### config.mk
export PLATFORM = asap7
export DESIGN_NAME = pmem_read_arbiter
export DESIGN_NICKNAME = d
export VERILOG_FILES = /design/src/rtl/pmem_read_arbiter.sv
export SDC_FILE = /design/constraint.sdc
export NUM_CORES = 1
export LEC_CHECK = 0
export BUFFER_PORTS_ARGS = -buffer_cell BUFx2_ASAP7_75t_R
export CAP_MARGIN = 30
export CORE_ASPECT_RATIO = 0.6
export CORE_MARGIN = 1
export CORE_UTILIZATION = 49
export CORNER = TC
export CTS_CLUSTER_DIAMETER = 20
export CTS_CLUSTER_SIZE = 25
export DETAILED_ROUTE_END_ITERATION = 10
export GPL_TIMING_DRIVEN = 0
export PLACE_DENSITY = 0.83
export SYNTH_ARGS = -nofsm -noshare
export SYNTH_HDL_FRONTEND = slang
export SYNTH_SLANG_ARGS = --single-unit
### constraint.sdc
# times in ps, capacitances in fF
create_clock -name clk_in -period 550 [get_ports clk_in]
set_clock_uncertainty 20 [all_clocks]
set_input_delay 27.5 -clock clk_in [delete_from_list [all_inputs] [get_ports clk_in]]
set_output_delay 27.5 -clock clk_in [all_outputs]
set_load 1 [all_outputs]
### src/rtl/pmem_read_arbiter.sv
// Round-robin arbiter that serialises two program-memory read requesters onto one read port.
// Optional GRANT watchdog enabled by defining PMEM_ARB_TIMEOUT_EN.
module pmem_read_arbiter #(
    parameter int unsigned ADDR_W         = 16,
    parameter int unsigned DATA_W         = 32,
    parameter int unsigned TIMEOUT_CYCLES = 255
) (
    input  logic              clk_in,
    input  logic              rst_in,
    input  logic              a_req_in,
    input  logic [ADDR_W-1:0] a_addr_in,
    output logic              a_valid_out,
    output logic [DATA_W-1:0] a_data_out,
    output logic              a_err_out,
    input  logic              b_req_in,
    input  logic [ADDR_W-1:0] b_addr_in,
    output logic              b_valid_out,
    output logic [DATA_W-1:0] b_data_out,
    output logic              b_err_out,
    input  logic              mem_ready_in,
    output logic              mem_read_request_out,
    output logic [ADDR_W-1:0] mem_addr_out,
    input  logic [DATA_W-1:0] mem_data_in,
    input  logic              mem_valid_in,
    output logic              busy_out,
    output logic              owner_out
);

    typedef enum logic [1:0] {
        IDLE  = 2'd0,
        GRANT = 2'd1,
        RESP  = 2'd2
    } state_t;

    state_t            state, state_next;
    logic              ptr, ptr_next;
    logic              winner_c;
    logic              timeout_c;
    logic              req_next;
    logic [ADDR_W-1:0] addr_next;
    logic              owner_next;
    logic              busy_next;
    logic              a_valid_next, b_valid_next;
    logic              a_err_next, b_err_next;
    logic [DATA_W-1:0] a_data_next, b_data_next;

`ifdef PMEM_ARB_TIMEOUT_EN
    localparam int unsigned CNT_W = (TIMEOUT_CYCLES > 1) ? $clog2(TIMEOUT_CYCLES) : 1;

    logic [CNT_W-1:0] cnt, cnt_next;

    // The timeout fires in the TIMEOUT_CYCLES-th GRANT cycle.
    assign timeout_c = (cnt == CNT_W'(TIMEOUT_CYCLES - 1));

    always_comb begin
        cnt_next = cnt;
        if (state == IDLE) begin
            cnt_next = '0;
        end else if (state == GRANT) begin
            cnt_next = cnt + CNT_W'(1);
        end
    end

    always_ff @(posedge clk_in) begin
        if (!rst_in) begin
            cnt <= '0;
        end else begin
            cnt <= cnt_next;
        end
    end
`else
    // Without the watchdog GRANT waits forever and the err outputs stay 0.
    logic unused_timeout;
    assign timeout_c      = 1'b0;
    assign unused_timeout = ^32'(TIMEOUT_CYCLES);
`endif

    // Next-state and next-output decode.
    always_comb begin
        state_next   = state;
        ptr_next     = ptr;
        req_next     = mem_read_request_out;
        addr_next    = mem_addr_out;
        owner_next   = owner_out;
        a_valid_next = 1'b0;
        b_valid_next = 1'b0;
        a_err_next   = 1'b0;
        b_err_next   = 1'b0;
        a_data_next  = a_data_out;
        b_data_next  = b_data_out;
        // ptr names the port preferred when both request (the one not served last).
        winner_c     = (a_req_in && b_req_in) ? ptr : b_req_in;

        case (state)
            IDLE: begin
                if (mem_ready_in && (a_req_in || b_req_in)) begin
                    state_next = GRANT;
                    req_next   = 1'b1;
                    addr_next  = winner_c ? b_addr_in : a_addr_in;
                    owner_next = winner_c;
                    ptr_next   = ~winner_c;
                end
            end
            GRANT: begin
                if (mem_valid_in) begin
                    state_next = RESP;
                    req_next   = 1'b0;
                    if (owner_out) begin
                        b_valid_next = 1'b1;
                        b_data_next  = mem_data_in;
                    end else begin
                        a_valid_next = 1'b1;
                        a_data_next  = mem_data_in;
                    end
                end else if (timeout_c) begin
                    state_next = RESP;
                    req_next   = 1'b0;
                    if (owner_out) begin
                        b_valid_next = 1'b1;
                        b_err_next   = 1'b1;
                        b_data_next  = '0;
                    end else begin
                        a_valid_next = 1'b1;
                        a_err_next   = 1'b1;
                        a_data_next  = '0;
                    end
                end
            end
            RESP: begin
                state_next = IDLE;
            end
            default: begin
                state_next = IDLE;
                req_next   = 1'b0;
            end
        endcase

        busy_next = (state_next != IDLE);
    end

    // State and registered outputs; reset abandons any in-flight read.
    always_ff @(posedge clk_in) begin
        if (!rst_in) begin
            state                <= IDLE;
            ptr                  <= 1'b0;
            mem_read_request_out <= 1'b0;
            mem_addr_out         <= '0;
            owner_out            <= 1'b0;
            busy_out             <= 1'b0;
            a_valid_out          <= 1'b0;
            b_valid_out          <= 1'b0;
            a_err_out            <= 1'b0;
            b_err_out            <= 1'b0;
            a_data_out           <= '0;
            b_data_out           <= '0;
        end else begin
            state                <= state_next;
            ptr                  <= ptr_next;
            mem_read_request_out <= req_next;
            mem_addr_out         <= addr_next;
            owner_out            <= owner_next;
            busy_out             <= busy_next;
            a_valid_out          <= a_valid_next;
            b_valid_out          <= b_valid_next;
            a_err_out            <= a_err_next;
            b_err_out            <= b_err_next;
            a_data_out           <= a_data_next;
            b_data_out           <= b_data_next;
        end
    end

endmodule

# After elaboration in Yosys (flattened, before gate mapping)
# Cells that the tools add are included.
# word_totals
input_bits	70
ff_bits	88
# classes
bitwise	3
muxes	14
n_eq_ne	4
n_reduce_logical	10
# ops
op	n
32-bit two-way mux	4
16-bit two-way mux	1
3-bit AND reduction	4
1-bit two-way mux	5
2-bit two-way mux	2
2-bit != test, second input constant	2
2-bit case mux with 2 select lines	1
1-bit NOT	3
1-bit case mux with 3 select lines	1
2-bit by 1-bit equality test with 1-bit output, second input constant	1
2-bit equality test, second input constant	1
1-bit logical AND	2
2-bit logical NOT	1
2-bit AND reduction	1
2-bit nonzero test	1
1-bit logical OR	1

# Longest topological paths before layout
# Gate-level depths: netlist of the first run.
# depth
word_depth	5
depth_mapped	6
ltp_nobuf	4

# Least setup slack after synthesis of the first run
# OpenSTA, ideal clock, no wires.
# synth_path
path_kind	reg2reg
from	register state[0]
to	register mem_addr_out[10]
period_less_slack_ps	242.8
arrival_ps	204.8
stages_incl_launch_ff	7
n_path_buf	2
setup_ps	18.0
setup_slack_ps	307.2
required_ps	512.0
path_cell_list	DFFHQNx1 AND3x1 OA21x2 BUFx6f BUFx6f OA21x2 OA21x2
# synth_between
elab_chain_len	2
# synth_lines
item	line_no	rtl
start: declaration	35	state_t state, state_next;
start signal: assignment	157	state <= state_next;
2-bit logical NOT	94	case (state)
2-bit AND reduction (no source line)	--	
end signal: assignment	160	mem_addr_out <= addr_next;
end: declaration	22	output logic [ADDR_W-1:0] mem_addr_out,
# No other way between the ends.
# A chain may end at the register's enable or synchronous reset.

# Worst setup path in the final report of the first run
# layout_path
from	register ptr
to	register mem_addr_out[4]
# layout_between
elab_chain_len	2
# layout_lines
item	line_no	rtl
start: declaration	36	logic ptr, ptr_next;
start signal: assignment	158	ptr <= ptr_next;
1-bit two-way mux	92	winner_c = (a_req_in && b_req_in) ? ptr : b_req_in;
16-bit two-way mux	99	addr_next = winner_c ? b_addr_in : a_addr_in;
# No other way between the ends.

==> metrics.txt, run 1 <==
Routed WL=1420 µm; post-CTS setup buffer count=0; max_cap viols=0; post-synth top area cell=DFFHQNx1; leakage=0.0762 µW; sequential area share after synthesis=47.5%; cell area after synthesis=54.0 µm²; drc violations=0; Hold Crit Depth=4; cells after synthesis=421; Routed Antenna Nets=0; clk slew on worst S/H paths=26 ps; Reg2Reg Setup Slack=275 ps; Congestion Overflow GR=0; FF-to-FF path depth=6; # diodes=0; Max Transition Viols Final=0; CP required=591 ps; first-pass GRT wire length=2240 µm; Compound-Gate Fraction of Synth Area=24.1%; Clk network pwr share=30.2%; simple-gate share of the synthesized area=15.1%; adder-cell share of the synthesized area=0%; minimum clock period=275 ps; reg-to-reg startpoint=ptr; Filler Cells Inserted=516; Pint=306 µW; M4 wire len=142 µm; drt pass-1 iters=4; status=completed; FF+latch area=25.7 µm²; Worst setup EP type=flop; row cnt=29; hold wc startpoint=mem_ready_in; Tightest Pin Transition=71.2 ps; Max FO, Critical Path=10; final hold viol count=0; largest net degree at the start of global routing=15; share of layout cells above drive strength 1=59.2%; Die Height=10.1 µm; DRC marker count from the first detailed-route iteration=91; maximum clock frequency=3640 MHz; CP Buf/Inv Count=2; Clk Latency, worst-skew pair=64 ps; area share of the largest cell type after synthesis=47.5%; Most common cell on crit path=NAND2x1; max incr delay on CP=61 ps; drt wl/cell=1.86 µm; CTS H-tree lvls=3; area delta synth->final=42.7%; Final nets=769; GR Util All Layers=11.1%; Cell variety after synth=20; PwrDens=5320 nW/µm²; Num CTS Buffers=9; combinational fraction of design power=19.5%; routed wl M3=657 µm; Util after Layout=72.9%; Final Cycle Share=49.9%; DR vias=4,854; Final Setup Violations=0; TritonCTS clock tree=done; clock root buffer=BUFx4; IO Pins=157; yosys warns=1; Hold EP=ptr; flops & latches, synth=88; gp weighted congestion=0.566; Startpoint Class=flop; Max VDD drop=0.00192 V; overall power=409 µW; vias in the first global route=4,954; CP Cell Sequence=NAND2x1 > NAND2x1 > BUFx3 > AO21x1 > BUFx2 > OA21x2; critical path class=reg2reg; WL M2=521 µm; Max Root-Sink Buffers=2; TNS Setup=0 ps; detailed placement HPWL=1000 µm; Fin Hold WS=3.40 ps; delay-heaviest family, CP=simple AND/OR/NAND/NOR gates; unrepaired setup endpoints after global routing=no; FF-to-FF End=mem_addr_out[4]; CTS sink count=88; Arrival @ worst endpoint=316 ps; drt via density=6.37; largest family of logic cells by synthesized area=compound AO/OA/AOI/OAI gates; Worst path depth=6; Port Buf Inserts=153; Seq pwr share=50.2%; Switching Share=25.2%; Initial Util=51.1%; XOR/XNOR Fraction of Synth Area=0%; CORE AREA=106 µm²; Psw=103 µW; Die Area=157 µm²; ranking of synthesized cells by area=DFFHQNx1, OA211x2, NAND2x1, INVx1, OA21x2; footprint of the multi-input gates=21.2 µm²; Worst path slowest cell=DFFHQNx1; average cell area after synthesis=0.128 µm²; Worst Hold Class=in2reg; Die Width=15.5 µm; Worst slew margin=77.8%
[metal layers]
layer	part of all wire, %	track usage, %
M2	37	22.8
M3	46	22.7
M4	10	3.88
M5	6.9	4.55
M6	0	0
M7	0	0
[state kept, by name, summed over array words and instances, names as in the netlist]
register / cells
busy_out: 1
mem_read_request_out: 1
owner_out: 1
a_data_out: 32
b_data_out: 32
ptr: 1
a_valid_out: 1
state: 2
mem_addr_out: 16
b_valid_out: 1
[how the worst max path moves through the flow]
| stage | startpoint | slack, ps | endpoint |
|---|---|---|---|
| after floorplan | state[0] | 307 | mem_addr_out[10] |
| after global placement | state[0] | 296 | mem_addr_out[10] |
| after detailed placement | state[0] | 296 | mem_addr_out[13] |
| after CTS | ptr | 283 | mem_addr_out[3] |
| after global routing | ptr | 269 | mem_addr_out[3] |
| final | ptr | 275 | mem_addr_out[4] |
[synth_stat cells]
cell type,count
AND2x2,5
AND3x1,17
AO21x1,18
AO221x1,1
AO22x1,1
AOI211x1,1
BUFx12f,2
BUFx2,17
BUFx3,7
BUFx6f,6
DFFHQNx1,88
INVx1,87
INVx2,1
NAND2x1,66
NOR2x1,3
OA211x2,65
OA21x2,32
OAI21x1,1
OR4x1,2
TIELOx1,1
[stage by stage]
| stage | instances | setup slack (ps) | instance area (µm²) |
|---|---|---|---|
| after CTS | 762 | 283 | 77.0 |
| final | 762 | 275 | 77.0 |
| after detailed placement | 633 | 296 | 66.9 |
| after global routing | 762 | 269 | 77.0 |
| after floorplan | 422 | 307 | 54.0 |
| after global placement | 633 | 296 | 66.9 |
[logic make-up (layout without fill, tap and decap cells)]
family	Yosys count	count (layout)
AO/OA/AOI/OAI	119	119
buffers and inverters	120	402
flip-flops	88	88
other	1	2
AND/OR/NAND/NOR	93	93
[cell usage in the layout, fill, tap and decap left out, types with 2 or more instances in the layout]
| master | instances |
|---|---|
| BUFx12f | 2 |
| INVx3 | 2 |
| BUFx4 | 9 |
| INVx1 | 87 |
| NAND2x1 | 66 |
| OR4x1 | 2 |
| TIELOx1 | 2 |
| DFFHQNx1 | 88 |
| BUFx2 | 284 |
| AO21x1 | 18 |
| OA21x2 | 32 |
| OA211x2 | 65 |
| BUFx6f | 6 |
| BUFx4f | 2 |
| NOR2x1 | 3 |
| AND2x2 | 5 |
| AND3x1 | 17 |
| BUFx3 | 7 |
[tightest hold or removal path, stage by stage]
cell	delay (ps)
BUFx2	15
AND3x1	20
OAI21x1	19
AOI211x1	20
[power groups by stage]
stage | clock network [µW] | registers, µW | logic [µW]
6_report | 124 | 206 | 80.0
5_1_grt | 130 | 206 | 83.5
4_1_cts | 124 | 206 | 79.1
3_5_place_dp | 0 | 214 | 64.0
3_3_place_gp | 0 | 214 | 63.3
2_1_floorplan | 0 | 213 | 41.0
[cell type report]
class	count	share of cell area, %
clock buffers	13	2.16
flip-flops and latches	88	33.3
tie cells	2	0.114
inverters	88	5.02
multi-input cells	212	27.5
well taps	58	2.20
repair buffers	266	25.2
plain buffers	32	4.22
clock inverters	3	0.322
[repair_timing]
action	in CTS	in global routing
hold buffers	113	0
gates resized for setup	0	0
hold endpoints to repair	88	0
(Power assumes the default switching activity.)
==> run 2: changes to the inputs <==
- ABC_AREA: not set -> 1
- clock period: 550 -> 244 ps (I/O delays scaled with it)
==> metrics.txt, run 2 <==
Die Height=11.4 µm (+12%); area delta synth->final=49.3%; Routed Antenna Nets=0 (unchanged); flops & latches, synth=88 (unchanged); Psw=315 µW (+200%); drt wl/cell=1.96 µm (+5.0%); Max FO, Critical Path=10 (unchanged); vias in the first global route=6,194 (+25%); post-synth top area cell=DFFHQNx1; ranking of synthesized cells by area=DFFHQNx1, AOI21x1, NAND3x1, OAI21x1, INVx1; Max Transition Viols Final=0 (unchanged); yosys warns=1 (unchanged); PwrDens=9880 nW/µm² (+86%); Final Setup Violations=0 (unchanged); maximum clock frequency=4140 MHz (+14%); routed wl M3=1000 µm (+53%); cells after synthesis=554 (+32%); Seq pwr share=43.1% (-7.1 points); top cells by count, synth=INVx1, AOI21x1, DFFHQNx1; clk slew on worst S/H paths=29 ps (+3 ps); status=completed; average cell area after synthesis=0.129 µm² (+0.67%); commonest non-fill, non-tap cell in the layout=BUFx2; largest registers=a_data_out (32), b_data_out (32), mem_addr_out (16); GR Util All Layers=11.5% (+0.46 points); ys async rst share=0% (unchanged); Top Layer Used=M5; CTS sink count=88 (unchanged); sequential area share after synthesis=35.9% (-12 points); Die Area=200 µm² (+27%); DRC marker count from the first detailed-route iteration=106 (+16%); Max VDD drop=0.00412 V (+120%); Num CTS Buffers=9 (unchanged); most frequent cells in the layout=BUFx2, INVx1, AOI21x1; Congestion Overflow GR=0 (unchanged); Routed WL=2030 µm (+43%); largest net degree at the start of global routing=17 (+2); max_cap viols=0 (unchanged); cell area after synthesis=71.5 µm² (+32%); CORE AREA=143 µm² (+35%); critical path class=reg2reg; Pint=740 µW (+140%); CP required=278 ps (-313 ps); combinational fraction of design power=25.5% (+6.0 points); Clk Latency, worst-skew pair=65 ps (about the same); Final nets=1,036 (+35%); first-pass GRT wire length=2930 µm (+31%); Worst setup EP type=flop; Filler Cells Inserted=616 (+19%); WL M2=707 µm (+36%); Die Width=17.6 µm (+13%); drc violations=0 (unchanged); Final Cycle Share=98.9% (+49 points); DR vias=6,668 (+37%); Arrival @ worst endpoint=275 ps (-40 ps); Max Root-Sink Buffers=2 (unchanged); IO Pins=157 (unchanged); share of layout cells above drive strength 1=48.7% (-11 points); top-count cell post-synth=INVx1; TritonCTS clock tree=done; Clk network pwr share=31.4% (+1.2 points); detailed placement HPWL=1300 µm (+30%); Switching Share=29.8% (+4.6 points); TNS Setup=0 ps (unchanged); Tightest Pin Transition=86.3 ps (+15.1 ps); Worst Hold Class=in2reg; Worst slew margin=73.0% (-4.7 points); dominant synthesized flop cell=DFFHQNx1; Port Buf Inserts=153 (unchanged); Util after Layout=74.8% (+1.9 points); row cnt=34 (+17%); area share of the largest cell type after synthesis=35.9% (-12 points); drt via density=6.42 (+0.75%); M4 wire len=209 µm (+47%); final hold viol count=0 (unchanged); minimum clock period=241 ps (-33.3 ps); Cell variety after synth=19 (-5.0%); Initial Util=50.1% (-0.98 points); unrepaired setup endpoints after global routing=yes; gp weighted congestion=0.575 (+1.5%); CTS H-tree lvls=3 (unchanged); drt pass-1 iters=4 (unchanged); leakage=0.0994 µW (+30%); # diodes=0 (unchanged); clock root buffer=BUFx4; Startpoint Class=flop
==> run 2: timing repair <==
action                                  4_1_cts  5_1_grt
endpoints found under the setup margin       79       72
setup buffers                                 4       16
hold buffers                                161       67
endpoints found under the hold margin        88       16
gates resized for setup                      20        9
pin swaps                                     2        1
==> run 2: worst max-delay path, cell delays in order (launching register included) <==
cell      delay [ps]
DFFHQNx1          53
BUFx3             22
BUFx2             41
BUFx2             55
AND3x1            35
==> run 2: per-layer routing <==
layer,vias to the layer above,global-route usage [%]
M1,2582,-
M4,125,3.36
M7,-,0
M5,0,3.77
M6,0,0
M2,3480,25.2
M3,481,23.8
==> run 2: cells by family (layout without fill, tap and decap cells) <==
logic type             after synthesis  count (layout)  synth area share, %
AO/OA/AOI/OAI                      183             183                 29.8
AND/OR/NAND/NOR                    128             128                 22.4
other                                1               2               0.0612
buffers and inverters              154             570                 11.9
flip-flops                          88              88                 35.9
==> run 2: worst paths after layout <==
kind / start / endpoint / slack [ps] / cells after the start
max: owner_out / a_valid_out / 3 / 4
min: b_addr_in[3] / mem_addr_out[3] / 2 / 6
max reg2reg: owner_out / a_valid_out / 3 / 4
min reg2reg: a_data_out[15] / a_data_out[15] / 43 / 3
==> run 2: final cells by class <==
class / count / area [µm²] / share of cell area (%)
buffer: 46 / 4.83 / 4.52
clock buffer: 13 / 2.03 / 1.90
clock inverter: 3 / 0.306 / 0.287
inverter: 107 / 4.78 / 4.48
multi-input combinational: 311 / 37.5 / 35.1
sequential: 88 / 25.7 / 24.0
tap: 68 / 1.98 / 1.86
tie: 2 / 0.0875 / 0.0820
timing repair buffer: 401 / 29.6 / 27.7
==> run 2: through the flow <==
stage | power, µW | worst slack (ps) | std cells | cell area [µm²] | hold slack, ps
final | 1050 | 2.62 | 1039 | 107 | 1.71
after global routing | 1080 | -2.37 | 1039 | 107 | 1.14
after CTS | 1020 | -3.70 | 956 | 100 | -40.9
after detailed placement | 662 | -25.5 | 776 | 85.2 | 20.8
after global placement | 659 | -22.1 | 776 | 85.2 | 20.1
after floorplan | 603 | -5.17 | 555 | 72.1 | 1.68
==> run 2: power by group through the flow <==
stage / registers [µW] / clock network (µW) / logic [µW]
CTS: 454 / 333 / 236
floorplan: 472 / 0 / 131
global route: 455 / 343 / 280
finish: 454 / 331 / 269
detailed placement: 473 / 0 / 188
global placement: 473 / 0 / 186
==> run 3: changes to the inputs <==
- SETUP_SLACK_MARGIN: not set -> 50.0
==> metrics.txt, run 3 (synthesis gave the netlist of run 2 again) <==
status=completed; minimum clock period=232 ps (-9.74 ps); clock root buffer=BUFx4; FF-to-FF path depth=7 (+3); Pint=741 µW (+0.19%); Fin Hold WS=0.447 ps (-1.27 ps); area delta synth->final=62.2%; DRC marker count from the first detailed-route iteration=113 (+6.6%); CTS H-tree lvls=3 (unchanged); hold wc startpoint=b_addr_in[14]; Critical Path Source=state[0]; Placed Area=87.7 µm² (+2.9%); clk slew on worst S/H paths=26 ps (-3 ps); DR vias=6,829 (+2.4%); Filler Cells Inserted=602 (-2.3%); drt wl/cell=1.96 µm (+0.30%); GR Util All Layers=11.5% (-0.083 points); fin area=116 µm² (+8.6%); vias in the first global route=6,206 (+0.19%); Clk Latency, worst-skew pair=64 ps (about the same); Die Height=11.4 µm (unchanged); Startpoint Class=flop; Final nets=1,069 (+3.2%); Port Buf Inserts=153 (unchanged); overall power=1060 µW (+0.18%); Die Width=17.6 µm (unchanged); Die Area=200 µm² (unchanged); Clk network pwr share=27.1% (-4.3 points); routed wl M3=1030 µm (+2.8%); drt pass-1 iters=2 (-2); Switching Share=29.8% (about the same); M4 wire len=241 µm (+15%); Reg2Reg Setup Slack=12 ps (+10 ps); Final Setup Violations=0 (unchanged); share of layout cells above drive strength 1=58.0% (+9.3 points); Num CTS Buffers=9 (unchanged); CORE AREA=143 µm² (unchanged); largest net degree at the start of global routing=14 (-3); detailed placement HPWL=1280 µm (-1.3%); Max Transition Viols Final=0 (unchanged); CP required=276 ps (-2 ps); unrepaired setup endpoints after global routing=yes; Psw=315 µW (+0.15%); Max Root-Sink Buffers=2 (unchanged); Final Cycle Share=94.9% (-4.0 points); combinational fraction of design power=30.0% (+4.5 points); Max VDD drop=0.00410 V (-0.61%); drt via density=6.38 (-0.65%); Worst setup EP type=flop; final hold viol count=0 (unchanged); TNS Setup=0 ps (unchanged); Max FO, Critical Path=6 (-4); FF-to-FF End=mem_addr_out[4]; WL M2=742 µm (+5.0%); Arrival @ worst endpoint=264 ps (-11 ps); largest registers=a_data_out (32), b_data_out (32), mem_addr_out (16); gp weighted congestion=0.559 (-2.7%); # diodes=0 (unchanged); critical path class=reg2reg; reg-to-reg startpoint=state[0]; Congestion Overflow GR=0 (unchanged); Tightest Pin Transition=95.2 ps (+8.94 ps); drc violations=0 (unchanged); Hold EP=mem_addr_out[14]; Worst Hold Class=in2reg; Initial Util=50.1% (unchanged); Routed Antenna Nets=0 (unchanged); commonest non-fill, non-tap cell in the layout=BUFx2; IO Pins=157 (unchanged); Seq pwr share=43.0% (about the same); first-pass GRT wire length=2910 µm (-0.72%); Worst slew margin=70.2% (-2.8 points); maximum clock frequency=4320 MHz (+4.2%); most frequent cells in the layout=BUFx2, AOI21x1, DFFHQNx1; row cnt=34 (unchanged); PwrDens=9110 nW/µm² (-7.8%); max_cap viols=0 (unchanged); Hold Crit Depth=6 (unchanged); CTS sink count=88 (unchanged); Routed WL=2100 µm (+3.4%); TritonCTS clock tree=done; leakage=0.119 µW (+20%)
==> run 3: cell type report <==
class                   count  area [µm²]  share of cell area (%)
well taps                  68        1.98                    1.71
inverters                 107        5.47                    4.72
clock inverters             1      0.0729                  0.0629
tie cells                   2      0.0875                  0.0754
flip-flops and latches     88        25.7                    22.1
repair buffers            433        34.3                    29.5
plain buffers              47        6.66                    5.75
clock buffers              14        1.82                    1.57
multi-input cells         311        39.9                    34.4
==> run 3: metrics by stage <==
step,instances,util (%),setup slack (ps)
2_1_floorplan,555,-,-5.08
3_3_place_gp,776,61.5,-22.6
3_5_place_dp,776,61.5,-23.6
4_1_cts,975,74.0,13.1
5_1_grt,1071,81.2,5.82
6_report,1071,81.2,12.4
==> run 3: critical path, cell delays in order (launching register included) <==
cell,delay (ps)
DFFHQNx1,62
BUFx6f,26
NAND2x2,17
NOR2x2,19
INVx5,23
BUFx12f,24
NOR2x2,11
AOI21x1,13
==> run 3: per-layer routing <==
metal / vias to the layer above / GRT usage, %
M4: 103 / 3.70
M3: 460 / 22.9
M5: 2 / 3.06
M1: 2639 / -
M7: - / 0
M6: 0 / 0
M2: 3625 / 26.1
==> run 3: timing repair <==
item / CTS / global route
gates resized for setup: 48 / 84
setup endpoints to repair: 89 / 153
pin swaps: 16 / 14
cloned: 3 / 5
endpoints found under the hold margin: 88 / 18
setup buffers: 17 / 43
hold buffers: 164 / 48
==> run 3: worst max path at each step <==
| stage | end | slack (ps) | depth (start not counted) |
|---|---|---|---|
| 4_1_cts | owner_out | 13 | 5 |
| 2_1_floorplan | mem_addr_out[8] | -5 | 6 |
| 3_3_place_gp | mem_addr_out[9] | -23 | 6 |
| 6_report | mem_addr_out[4] | 12 | 7 |
| 3_5_place_dp | mem_addr_out[14] | -24 | 6 |
| 5_1_grt | a_data_out[20] | 6 | 7 |
==> run 3: power by group through the flow <==
stage	clock network, µW	logic (µW)	registers (µW)
finish	286	317	454
global route	296	328	455
CTS	286	270	454
global placement	0	196	473
detailed placement	0	198	473
floorplan	0	140	472
